==> config.mk <==
export PLATFORM = ihp-sg13g2
export DESIGN_NAME = regfile_arbiter
export DESIGN_NICKNAME = d
export VERILOG_FILES = /design/src/rtl/regfile_arbiter.sv
export SDC_FILE = /design/constraint.sdc
export NUM_CORES = 1
export LEC_CHECK = 0
export CORE_ASPECT_RATIO = 0.7
export CORE_UTILIZATION = 56
export CTS_CLUSTER_SIZE = 8
export DETAILED_ROUTE_END_ITERATION = 6
export DONT_BUFFER_PORTS = 1
export GPL_TIMING_DRIVEN = 0
export MAX_ROUTING_LAYER = Metal4
export PLACE_DENSITY = 0.88
export SYNTH_ARGS = -nofsm -noshare
export SYNTH_HDL_FRONTEND = slang
export SYNTH_SLANG_ARGS = --single-unit
==> constraint.sdc <==
create_clock -name clk -period 1.1 [get_ports clk]
set_input_delay 0.055 -clock clk [delete_from_list [all_inputs] [get_ports clk]]
set_output_delay 0.055 -clock clk [all_outputs]
set_load 0.02 [all_outputs]
==> src/rtl/regfile_arbiter.sv <==
// Register file arbiter: shares one 16x32 register file (r0 reads as zero,
// 1-cycle registered reads, active-low enables) between the core pipeline
// (two reads or one write) and the debug module (one read or one write).
// Each access is accepted in IDLE or RESP, drives the register file for one
// ISSUE cycle and completes in the following RESP cycle.
module regfile_arbiter #(
    parameter int          DEBUG_PRIORITY = 1,
    parameter int unsigned MAX_WAIT       = 4
) (
    input  logic        clk,
    input  logic        reset_n,

    input  logic        core_valid,
    output logic        core_ready,
    input  logic        core_write,
    input  logic [3:0]  core_addr_a,
    input  logic [3:0]  core_addr_b,
    input  logic [31:0] core_wdata,
    output logic        core_resp_valid,
    output logic [31:0] core_rdata_a,
    output logic [31:0] core_rdata_b,

    input  logic        dbg_valid,
    output logic        dbg_ready,
    input  logic        dbg_write,
    input  logic [3:0]  dbg_addr,
    input  logic [31:0] dbg_wdata,
    output logic        dbg_resp_valid,
    output logic [31:0] dbg_rdata,

    output logic        rf_write_en_n,
    output logic [3:0]  rf_write_addr,
    output logic [31:0] rf_write_data,
    output logic        rf_read_en_n,
    output logic [3:0]  rf_read_addr_a,
    output logic [3:0]  rf_read_addr_b,
    input  logic [31:0] rf_read_data_a,
    input  logic [31:0] rf_read_data_b
);

    typedef enum logic [1:0] {
        ST_IDLE  = 2'd0,
        ST_ISSUE = 2'd1,
        ST_RESP  = 2'd2
    } state_t;

    typedef enum logic {
        OWN_CORE = 1'b0,
        OWN_DBG  = 1'b1
    } owner_t;

    localparam bit         DBG_HI  = (DEBUG_PRIORITY != 0);
    localparam logic [3:0] WAIT_MAX = 4'(MAX_WAIT);

    state_t      state_q,  state_d;
    owner_t      owner_q,  owner_d;
    logic        write_q,  write_d;
    logic [3:0]  addr_a_q, addr_a_d;
    logic [3:0]  addr_b_q, addr_b_d;
    logic [31:0] wdata_q,  wdata_d;
    logic [3:0]  starve_q, starve_d;

    logic arb_en;
    logic hi_valid;
    logic lo_valid;
    logic lo_forced;
    logic grant_hi;
    logic grant_lo;
    logic core_grant;
    logic dbg_grant;

    // Fixed-priority arbitration with the starvation guard; only IDLE and RESP arbitrate.
    always_comb begin
        arb_en     = (state_q == ST_IDLE) || (state_q == ST_RESP);
        hi_valid   = DBG_HI ? dbg_valid  : core_valid;
        lo_valid   = DBG_HI ? core_valid : dbg_valid;
        lo_forced  = (starve_q == WAIT_MAX);
        grant_lo   = arb_en && lo_valid && (!hi_valid || lo_forced);
        grant_hi   = arb_en && hi_valid && !(lo_valid && lo_forced);
        core_grant = DBG_HI ? grant_lo : grant_hi;
        dbg_grant  = DBG_HI ? grant_hi : grant_lo;
    end

    // Starvation counter: counts refused cycles of the lower-priority side, saturating.
    always_comb begin
        starve_d = starve_q;
        if (grant_lo) begin
            starve_d = '0;
        end else if (arb_en && lo_valid && (starve_q != WAIT_MAX)) begin
            starve_d = starve_q + 4'd1;
        end
    end

    // Next-state sequencing and request capture on accept.
    always_comb begin
        state_d  = state_q;
        owner_d  = owner_q;
        write_d  = write_q;
        addr_a_d = addr_a_q;
        addr_b_d = addr_b_q;
        wdata_d  = wdata_q;

        case (state_q)
            ST_IDLE:  if (core_grant || dbg_grant) state_d = ST_ISSUE;
            ST_ISSUE: state_d = ST_RESP;
            ST_RESP:  state_d = (core_grant || dbg_grant) ? ST_ISSUE : ST_IDLE;
            default:  state_d = ST_IDLE;
        endcase

        if (dbg_grant) begin
            owner_d  = OWN_DBG;
            write_d  = dbg_write;
            addr_a_d = dbg_addr;
            addr_b_d = dbg_addr;
            wdata_d  = dbg_wdata;
        end else if (core_grant) begin
            owner_d  = OWN_CORE;
            write_d  = core_write;
            addr_a_d = core_addr_a;
            addr_b_d = core_addr_b;
            wdata_d  = core_wdata;
        end
    end

    // State, latched request and starvation counter registers.
    always_ff @(posedge clk or negedge reset_n) begin
        if (!reset_n) begin
            state_q  <= ST_IDLE;
            owner_q  <= OWN_CORE;
            write_q  <= 1'b0;
            addr_a_q <= '0;
            addr_b_q <= '0;
            wdata_q  <= '0;
            starve_q <= '0;
        end else begin
            state_q  <= state_d;
            owner_q  <= owner_d;
            write_q  <= write_d;
            addr_a_q <= addr_a_d;
            addr_b_q <= addr_b_d;
            wdata_q  <= wdata_d;
            starve_q <= starve_d;
        end
    end

    // Register file drive: enables only in ISSUE; writes to r0 are dropped.
    always_comb begin
        rf_write_en_n  = !((state_q == ST_ISSUE) && write_q && (addr_a_q != 4'd0));
        rf_read_en_n   = !((state_q == ST_ISSUE) && !write_q);
        rf_write_addr  = addr_a_q;
        rf_write_data  = wdata_q;
        rf_read_addr_a = addr_a_q;
        rf_read_addr_b = addr_b_q;
    end

    // Handshake and response outputs; read data gated to zero except the owner's read RESP.
    always_comb begin
        core_ready      = core_grant;
        dbg_ready       = dbg_grant;
        core_resp_valid = (state_q == ST_RESP) && (owner_q == OWN_CORE);
        dbg_resp_valid  = (state_q == ST_RESP) && (owner_q == OWN_DBG);
        core_rdata_a    = '0;
        core_rdata_b    = '0;
        dbg_rdata       = '0;
        if (core_resp_valid && !write_q) begin
            core_rdata_a = rf_read_data_a;
            core_rdata_b = rf_read_data_b;
        end
        if (dbg_resp_valid && !write_q) begin
            dbg_rdata = rf_read_data_a;
        end
    end

endmodule

==> impl_results.md, run 1 <==
* Failing checks: fanout limit, setup timing
* Worst setup startpoint: state_q[0]
* Pre-CTS WS at -469 ps
* Clock root buffer: buf_4
* Final core occ at 83.5%
* Flop2flop setup slack at -50 ps
* Die area at 18800 sq um
* Worst setup margin at -128 ps
* Mean post-synth cell area at roughly 15 sq um
* Rel. slew slack at between 90 and 100%
* Pins over their fanout limit at 1
* Synth warn at 1
* Clock-pin slew on the worst setup and hold paths at 50 ps
* TritonCTS clock tree: built
* Slew of the pin with the lowest slew margin at 217 ps
* Hold Violations, Final at 0
* Max Cap Viol at 0
* RSZ-0062 raised after global routing: true
* Finished Cell Area at 8440 sq um
* DR pass1 iterations at 4
* Outcome: complete, but fails checks
* CP required at 1040 ps
* Final wirelength at ~23 mm
* Min-delay worst type: input pin to flop
* CTS Buffer Depth at 2
* CP Capture Type: primary output
* H-tree levels at 3
* Area grow syn2layout at 45.2%
* Initial antenna violation count at 0
* Yosys reg bits at 48
* Final setup fails at 88
* Pwr Total at 5.60 mW
* Reg2Reg Depth at 9
* CTS sink count at 48
* Max Clk Rate at 814 MHz
* Leakage power at roughly 220 nW
* GRT overflow at 0
* Reg-to-Reg Start: state_q[0]
* Nets@finish at between 600 and 700
* Crit-path max FO at 8
* First-pass GRT wire length at 29.3 mm
* # IOs at a little under 300
* Cells after Synth at 395
* Initial DRC Count at 455
* WL/cell at 43.9 um
* Die X at roughly 160 um
* Vias/cell at 7.31
* Yosys cell types at 20
* Hpwl dp at 15.6 mm
* Worst ir drop on vdd at 8340 uV
* Critical Path End: dbg_rdata[30]
* Port Buffer Count at 0
* Routed vias at roughly 3.8k
* Gpl congestion at 0.771
* Hold slack final at between 20 and 25 ps
* WP data arrival at 1170 ps
* Clk Latency, worst-skew pair at 230 ps
* Core area at between 10000 and 15000 sq um
* Vias in the first global route at approximately 3.4k
* Max-slew violation count at 0
* CP Launch Type: flop
* Mapped cell area at 5810 sq um
* GRT Util Overall at about a fifth
* CTS Buf Count at 9
* Clock Skew at between 6 and 7 ps
* Setup CP Type: flop to primary output
* Die Ht at 120 um
* Row Count at 22
* Pin count of the biggest net entering global routing at 49
* Synth Net Count at 541
* Share of cells above drive strength 1 at 39.1%
* Tapcells at 0
* Initial core utilization at 57.5%
* Min cycle time layout at 1230 ps
* R2r endpoint: rf_write_data[27]
* Pwr per Cell Area at between 600 and 700 nW/um^2
* Placed cell area at between 6000 and 7000 sq um
* Final ANT Viol Nets at 0
* N_diodes at 0
* DR DRC count at 0
* Sequential fraction of the synthesis area at 40.5%
* Fin crit share at 112%
==> final cells by class <==
| cell class | count | area, sq um |
|---|---|---|
| sequential | 48 | 2360 |
| timing repair buffer | 115 | 2010 |
| multi-input combinational | 294 | 2990 |
| buffer | 39 | 833 |
| fill | 320 | 1660 |
| inverter | 12 | 65.3 |
| clock buffer | 16 | 181 |
==> cells in the mapped netlist (all sizes together) <==
master | n | share of area (%)
nand2 | 3 | 0.37
nor2 | 7 | 0.87
nor3 | 4 | 0.62
nor2b | 4 | 0.62
and2 | 133 | 21
dfrbpq | 48 | 40
a21o | 5 | 1.1
a22oi | 41 | 7.7
nand3 | 4 | 0.62
a21oi | 6 | 0.94
o21ai | 79 | 12
nand4 | 1 | 0.19
buf | 41 | 11
nand2b | 6 | 1.0
inv | 12 | 1.1
nor4 | 1 | 0.37
==> metal layers <==
layer	up-vias	routed length, um	global-route usage [%]
Metal4	0	1880	0.493
Metal3	302	10300	23.1
Metal2	1895	10800	34.0
Metal1	1636	-	-
Metal5	-	0	-
==> worst min path at each step <==
stage / end / start / slack (ps) / cells after the start
floorplan: owner_q / reset_n / 150 / 0
global placement: rf_read_addr_b[2] / core_addr_b[2] / 160 / 2
detailed placement: rf_read_addr_a[0] / core_addr_a[0] / 160 / 2
CTS: rf_write_data[21] / reset_n / -70 / 0
global route: rf_write_data[21] / reset_n / 2 / 1
finish: rf_write_data[18] / dbg_wdata[18] / 20 / 3
==> power breakdown <==
| part | internal (mW) | total, mW | switching [mW] |
|---|---|---|---|
| Combinational | 0.848 | 1.62 | 0.772 |
| Clock | 0.373 | 0.783 | 0.411 |
| Sequential | 2.80 | 3.20 | 0.399 |
| Total | 4.02 | 5.60 | 1.58 |
==> registers in the layout (all words and copies together) (netlist names) <==
register and count:
rf_write_data 32, rf_read_addr_a 4, rf_read_addr_b 4, starve_q 4, state_q 2, owner_q 1, write_q 1
==> critical path, cell delays in order, from the launching register on <==
cell,delay (ps)
dfrbpq_2,190
nand2b_2,120
buf_2,90
nor3_2,100
buf_2,140
buf_8,90
buf_16,70
and2_2,140
==> layout by cell type (no fill, tap or decap) <==
cell type	netlist	final
nand4_1	1	1
and2_2	0	96
nor2b_2	0	1
buf_16	0	16
nor2_2	0	3
a22oi_1	41	41
buf_4	3	17
inv_1	12	12
nor4_2	1	1
a21oi_1	6	2
a21oi_2	0	4
and2_1	133	37
nand2b_1	5	4
dlygate4sd3_1	0	42
buf_2	1	20
a21o_1	5	5
o21ai_1	79	79
nor3_1	4	2
dfrbpq_1	48	44
nand3_1	4	4
nand2_1	3	3
dfrbpq_2	0	4
nor3_2	0	2
buf_8	19	39
nand2b_2	1	2
nor2b_1	4	3
buf_1	18	36
nor2_1	7	4
==> per-stage QoR <==
stage,TNS (ps),instances
2_1_floorplan,-817,395
3_3_place_gp,-7050,395
3_5_place_dp,-28030,423
4_1_cts,-10740,502
5_1_grt,-14910,524
6_report,-6520,524
==> repair_timing <==
| item | 4_1_cts | 5_1_grt |
|---|---|---|
| gates resized for setup | 155 | 96 |
| gates cloned | 0 | 0 |
| endpoints found under the setup margin | 139 | 144 |
| pin swaps | 52 | 69 |
| endpoints found under the hold margin | 93 | 48 |
| hold buffers | 42 | 1 |
| setup buffers | 21 | 20 |
==> cells by family (layout without fill, tap and decap cells) <==
| logic type | Yosys count | after routing | synth area share (%) |
|---|---|---|---|
| buf+inv | 53 | 182 | 12.0 |
| simple gates | 163 | 163 | 25.5 |
| compound gates | 131 | 131 | 22.0 |
| flops | 48 | 48 | 40.5 |
Note: power is estimated with default switching activity, not from simulation.
==> run 2, diff against run 1 <==
Settings changed: ABC_AREA set to 1, PLACE_DENSITY 0.88 to 0.87.
==> run 2 against run 1 <==
Clock power shrank 8.2%. Cell count grew 15%. The flow still finishes with violations (fanout limit, setup timing). Worst hold slack lost 18 ps.
==> impl_results.md, run 2 <==
* Outcome: complete, but fails checks
* Failing checks: fanout limit, setup timing
* DR pass1 iterations at 5 (+1)
* CP required at 1040 ps (about the same)
* TritonCTS clock tree: built
* Die Ht at 120 um (about the same)
* Worst setup margin at -327 ps (-198 ps)
* WP buf/inv at 5 (+1)
* Mapped cell area at 5820 sq um (+0.16%)
* Leakage power at 188 nW (-15%)
* Mean post-synth cell area at 11.9 sq um (-19%)
* CTS Buffer Depth at 2 (unchanged)
* Vias in the first global route at 3610 (+5.2%)
* Port Buffer Count at 0 (unchanged)
* Worst hold path depth at 3 (unchanged)
* Most used flip-flop cell after synthesis: dfrbpq_1
* Worst setup startpoint: state_q[1]
* CTS Buf Count at 9 (unchanged)
* Share of cells above drive strength 1 at 39.6% (+0.51 points)
* Setup CP Type: flop to primary output
* WP data arrival at 1370 ps (+200 ps)
* Clk Latency, worst-skew pair at 250 ps (+20 ps)
* Yosys reg bits at 48 (unchanged)
* Most used cell, CP: buf_8
* Reg2Reg Depth at 11 (+2)
* Synth warn at 1 (unchanged)
* Leading area contributor after synthesis: dfrbpq_1
* Commonest non-fill, non-tap cell in the layout: nand2_1
* Area grow syn2layout at 57.5%
* Reg-to-Reg Start: state_q[0]
* CP Launch Type: flop
* Final ANT Viol Nets at 0 (unchanged)
* GRT overflow at 0 (unchanged)
* R2r endpoint: rf_write_data[4]
* Count leader, synth: nand2_1
* Hold EP: rf_write_data[16]
* Pin count of the biggest net entering global routing at 49 (unchanged)
* Synth Net Count at 636 (+18%)
* RSZ-0062 raised after global routing: true
* Pwr per Cell Area at 708 nW/um^2 (+6.5%)
* First-pass GRT wire length at 29.6 mm (+1.0%)
* Die X at 157 um (about the same)
* Fin crit share at 130% (+18 points)
* Sequential fraction of the synthesis area at 40.4% (-0.074 points)
* Crit-path max FO at 8 (unchanged)
* Tapcells at 0 (unchanged)
* CP Capture Type: primary output
* Hpwl dp at 15.1 mm (-2.7%)
* Worst Min Path Start: core_wdata[16]
* Routed vias at 4220 (+10%)
* GRT Util Overall at 20.0% (+0.45 points)
* Hold Violations, Final at 0 (unchanged)
* Synth cell count leaders: nand2_1 (87), inv_1 (76), nand3_1 (72)
* Pre-CTS WS at -418 ps (+50.4 ps)
* CTS sink count at 48 (unchanged)
* Gpl congestion at 0.741 (-3.9%)
* Initial antenna violation count at 0 (unchanged)
* WL/cell at 43.6 um (-0.49%)
* Flop2flop setup slack at -190 ps (-140 ps)
* Synth area leaders: dfrbpq_1 (40%), nand3_1 (11%), nand2_1 (11%)
* Max Clk Rate at 701 MHz (-14%)
* Clock root buffer: buf_4
* Critical Path Slowest Stage Cell: nor3_2
* Cells after Synth at 490 (+24%)
* CP top delay family: simple AND/OR/NAND/NOR gates
* Max Cap Viol at 0 (unchanged)
* Max-slew violation count at 0 (unchanged)
* Pins over their fanout limit at 1 (unchanged)
* Row Count at 22 (unchanged)
* Share of the synthesized area in the top cell type at 40.4% (-0.074 points)
* Die area at 18900 sq um (+0.11%)
* Crit-path cells: inv_4 > buf_8 > nor3_2 > nand2_2 > buf_2 > buf_8 > buf_8 > nor2_2
* Fillers at 219 (-32%)
* Final setup fails at 141 (+60%)
* Initial DRC Count at 524 (+15%)
* Clock-pin slew on the worst setup and hold paths at 60 ps (about the same)
* N_diodes at 0 (unchanged)
* Vias/cell at 7.00 (-4.3%)
* # IOs at 292 (unchanged)
* Final wirelength at 26.3 mm (+15%)
* Most frequent cells in the layout: nand2_1 (77), nand3_1 (72), inv_1 (70)
* Nets@finish at 751 (+13%)
* Initial core utilization at 57.6% (+0.090 points)
* Core area at 10100 sq um (unchanged)
* DR DRC count at 0 (unchanged)
* H-tree levels at 3 (unchanged)
* Rel. slew slack at 88.9% (-2.4 points)
* Worst ir drop on vdd at 14000 uV (+68%)
* Clock Skew at 14.2 ps (+7.31 ps)
* Slew of the pin with the lowest slew margin at 278 ps (+61.2 ps)
* Max reg flops at 32 (unchanged)
* Yosys cell types at 21 (+5.0%)
* Final core occ at 90.7% (+7.2 points)
* Min-delay worst type: input pin to flop
* Critical Path Max Stage Delay at 230 ps (+40 ps)
* Min cycle time layout at 1430 ps (+198 ps)
run 2: worst register-to-register path, delay by kind of cell (launching register included):
kind,cells,stage delay (ps)
flip-flops,1,210
AND/OR/NAND/NOR,5,430
buffers and inverters,6,540
run 2: area by class of cell:
class	instances	area, sq um	area share [%]
Buffer	32	755	8.24
Sequential cell	48	2360	25.8
Timing Repair Buffer	106	2280	24.8
Multi-Input combinational cell	331	3190	34.8
Inverter	77	450	4.91
Clock buffer	9	131	1.43
run 2: timing repair:
action / in CTS / in global routing
setup buffers: 27 / 33
pin swaps: 21 / 59
hold buffers: 17 / 3
hold endpoints to repair: 65 / 50
endpoints found under the setup margin: 135 / 142
cloned: 0 / 0
resized for setup: 196 / 140
run 2: layer usage:
layer	share of wire, %	track usage [%]	vias up	routed length, um
Metal5	0	-	-	0
Metal4	11	2.17	0	2810
Metal3	39	21.0	377	10300
Metal2	50	36.7	2101	13300
Metal1	-	-	1742	-
run 2: report_power, final:
| group | total (mW) | switching, mW | internal [mW] |
|---|---|---|---|
| combinational | 2.36 | 1.16 | 1.20 |
| clock | 0.719 | 0.417 | 0.302 |
| sequential | 3.40 | 0.470 | 2.93 |
| total | 6.48 | 2.05 | 4.44 |
run 2: cells by family after synthesis:
kind of cell	synth area share, %
compound gates	0.468
simple gates	46.4
xor+xnor	0.249
buf+inv	12.5
flops	40.4
run 2: how the worst max path moves through the flow:
stage                                  end  slack [ps]  depth (start not counted)
after floorplan           core_rdata_b[10]          60                          5
after global placement    core_rdata_a[10]        -230                          6
after detailed placement  core_rdata_b[30]        -420                          8
after CTS                 core_rdata_b[30]        -220                          8
after global routing         dbg_rdata[15]        -370                          8
final                        dbg_rdata[27]        -330                          8
run 2: through the flow:
step | setup TNS, ps | power (mW) | hold slack (ps) | area [sq um] | cells
4_1_cts | -15710 | 5.63 | -69.1 | 7590 | 567
3_3_place_gp | -16610 | 4.44 | 173 | 5820 | 490
2_1_floorplan | 0 | 4.17 | 152 | 5820 | 490
5_1_grt | -38050 | 6.66 | -2.04 | 9160 | 603
6_report | -31660 | 6.48 | 2.49 | 9160 | 603
3_5_place_dp | -29060 | 4.54 | 173 | 5990 | 514
==> run 3, diff against run 2 <==
Settings changed: CORE_UTILIZATION 56 to 45, PLACE_DENSITY 0.87 to 0.74, RECOVER_POWER set to 25.
==> run 3 against run 2 <==
The flow still finishes with violations (fanout limit, setup timing). Global-route usage decreased by 3.9 points. Sequential share of layout area is 2.4 points higher. Flip-flop and latch count unchanged. Non-clock buffer count fell by 16.
==> impl_results.md, run 3 (synthesized netlist as in run 2, its figures left out) <==
* Port Buffer Count at 0 (unchanged)
* DR DRC count at 0 (unchanged)
* # IOs at 292 (unchanged)
* Worst ir drop on vdd at 7510 uV (-47%)
* H-tree levels at 3 (unchanged)
* Pwr Total at 6.02 mW (-7.1%)
* First-pass GRT wire length at 28.6 mm (-3.4%)
* Area grow syn2layout at 43.8%
* CP Launch Type: flop
* Initial DRC Count at 357 (-32%)
* Nets@finish at 735 (-2.1%)
* Worst hold path depth at 3 (unchanged)
* Die X at 171 um (+9.0%)
* GRT Util Overall at 16.2% (-3.9 points)
* Most frequent cells in the layout: nand2_1 (80), nand3_1 (72), inv_1 (70)
* Final wirelength at 21.6 mm (-18%)
* Min cycle time layout at 1340 ps (-86.0 ps)
* Outcome: complete, but fails checks
* Placed cell area at 6010 sq um (+0.24%)
* WP data arrival at 1290 ps (-80 ps)
* GRT overflow at 0 (unchanged)
* Setup tns final at -19810 ps (+11850 ps)
* CP Capture Type: primary output
* Share of cells above drive strength 1 at 36.1% (-3.5 points)
* CTS Buf Count at 9 (unchanged)
* Tapcells at 0 (unchanged)
* CTS Buffer Depth at 2 (unchanged)
* Hold slack final at 12.5 ps (+10.1 ps)
* Final ANT Viol Nets at 0 (unchanged)
* Vias in the first global route at 3373 (-6.6%)
* Gpl congestion at 0.699 (-5.7%)
* Vias/cell at 6.05 (-14%)
* Final setup fails at 128 (-9.2%)
* RSZ-0062 raised after global routing: true
* Row Count at 24 (+9.1%)
* Initial antenna violation count at 0 (unchanged)
* Hold Violations, Final at 0 (unchanged)
* CP required at 1040 ps (about the same)
* Max reg flops at 32 (unchanged)
* Max Cap Viol at 0 (unchanged)
* Core area at 12300 sq um (+22%)
* Commonest non-fill, non-tap cell in the layout: nand2_1
* TritonCTS clock tree: built
* Hpwl dp at 16.0 mm (+5.4%)
* Worst setup margin at -241 ps (+86.0 ps)
* Clock-pin slew on the worst setup and hold paths at 50 ps (about the same)
* Clk Latency, worst-skew pair at 230 ps (-20 ps)
* Failing checks: fanout limit, setup timing
* Initial core utilization at 47.4% (-10 points)
* Metal4 wire len at 774 um (-72%)
* Metal3 WL post-DR at 8.59 mm (-16%)
* Die Ht at 130 um (+8.2%)
* Reg-to-Reg Start: starve_q[2]
* Clock root buffer: buf_4
* Wl on Metal2 at 12.3 mm (-7.4%)
* R2r endpoint: rf_write_data[7]
* Inst Count DP at 516 (+0.39%)
* Finished Cell Area at 8370 sq um (-8.7%)
* Slew of the pin with the lowest slew margin at 670 ps (+392 ps)
* Pin count of the biggest net entering global routing at 49 (unchanged)
* Pwr per Cell Area at 720 nW/um^2 (+1.7%)
* Leakage power at 326 nW (+74%)
* Flop2flop setup slack at -70 ps (+120 ps)
* Multi-input gate area at 3160 sq um (-1.1%)
* Max Clk Rate at 746 MHz (+6.4%)
* Routed vias at 3552 (-16%)
* Storage cell area at 2360 sq um (about the same)
* Worst Min Path Start: core_wdata[20]
* DR pass1 iterations at 4 (-1)
* Pins over their fanout limit at 1 (unchanged)
* Max-slew violation count at 0 (unchanged)
* WL/cell at 36.8 um (-16%)
* Hold EP: rf_write_data[20]
* Clock Skew at 4.99 ps (-9.18 ps)
* Top Metal Used: Metal4
* Die area at 22200 sq um (+18%)
* Fin crit share at 122% (-7.8 points)
* Rel. slew slack at 73.3% (-16 points)
* Min-delay worst type: input pin to flop
* Fillers at 578 (+160%)
* Crit-path max FO at 8 (unchanged)
* Finished Layout Cells at 587 (-2.7%)
* Reg2Reg Depth at 10 (-1)
* N_diodes at 0 (unchanged)
* CTS sink count at 48 (unchanged)
* Setup CP Type: flop to primary output
## run 3: cell types whose count changed in the layout (fill, tap and decap cells not counted), moves of 2 or more
cell and change:
buf_16 -22, nor2b_1 +4, buf_8 +10, buf_4 -3, dlygate4sd3_1 +8, buf_1 -7
nand2_1 +3, buf_2 -2, nor2b_2 -4, nand2_2 -3
## run 3: critical path, cell delays in order (launching register included)
cell and delay, ps:
dfrbpq_2 200, inv_2 40, buf_2 70, nor3_2 230, nand2_2 130, buf_8 110
buf_16 70, buf_16 80, nor2_2 120
## run 3: through the flow
stage | util [%] | setup slack, ps
after floorplan | - | 55.6
after global placement | 47.4 | -255
after detailed placement | 48.9 | -432
after CTS | 61.3 | -206
after global routing | 68.2 | -319
final | 68.2 | -241
## run 3: final cells by class
| cell class | instances | area share, % |
|---|---|---|
| timing repair buffer | 92 | 20.5 |
| inverter | 77 | 5.25 |
| sequential | 48 | 28.2 |
| clock buffer | 9 | 1.56 |
| buffer | 30 | 6.79 |
| multi-input combinational | 331 | 37.7 |
## run 3: worst max-delay path by stage
stage,endpoint,cells past startpoint,start
floorplan,core_rdata_b[10],5,state_q[0]
global placement,core_rdata_a[21],5,state_q[0]
detailed placement,core_rdata_a[0],7,state_q[0]
CTS,core_rdata_a[21],7,state_q[1]
global route,core_rdata_a[21],8,state_q[1]
finish,dbg_rdata[26],8,state_q[1]
## run 3: power breakdown
group | total, mW | internal [mW] | switching (mW)
Clock | 0.702 | 0.302 | 0.400
Sequential | 3.37 | 2.93 | 0.442
Combinational | 1.95 | 0.984 | 0.963
## run 3: timing repair
action / in CTS / in global routing
gates resized for setup: 200 / 79
setup buffers: 22 / 13
gates cloned: 0 / 0
pin swaps: 18 / 27
setup endpoints to repair: 136 / 136
endpoints found under the hold margin: 67 / 55
hold buffers: 19 / 9
## run 3: layer usage
| layer | global-route usage (%) | vias up |
|---|---|---|
| Metal5 | - | - |
| Metal2 | 30.6 | 1722 |
| Metal4 | 0.140 | 0 |
| Metal3 | 17.4 | 127 |
| Metal1 | - | 1703 |
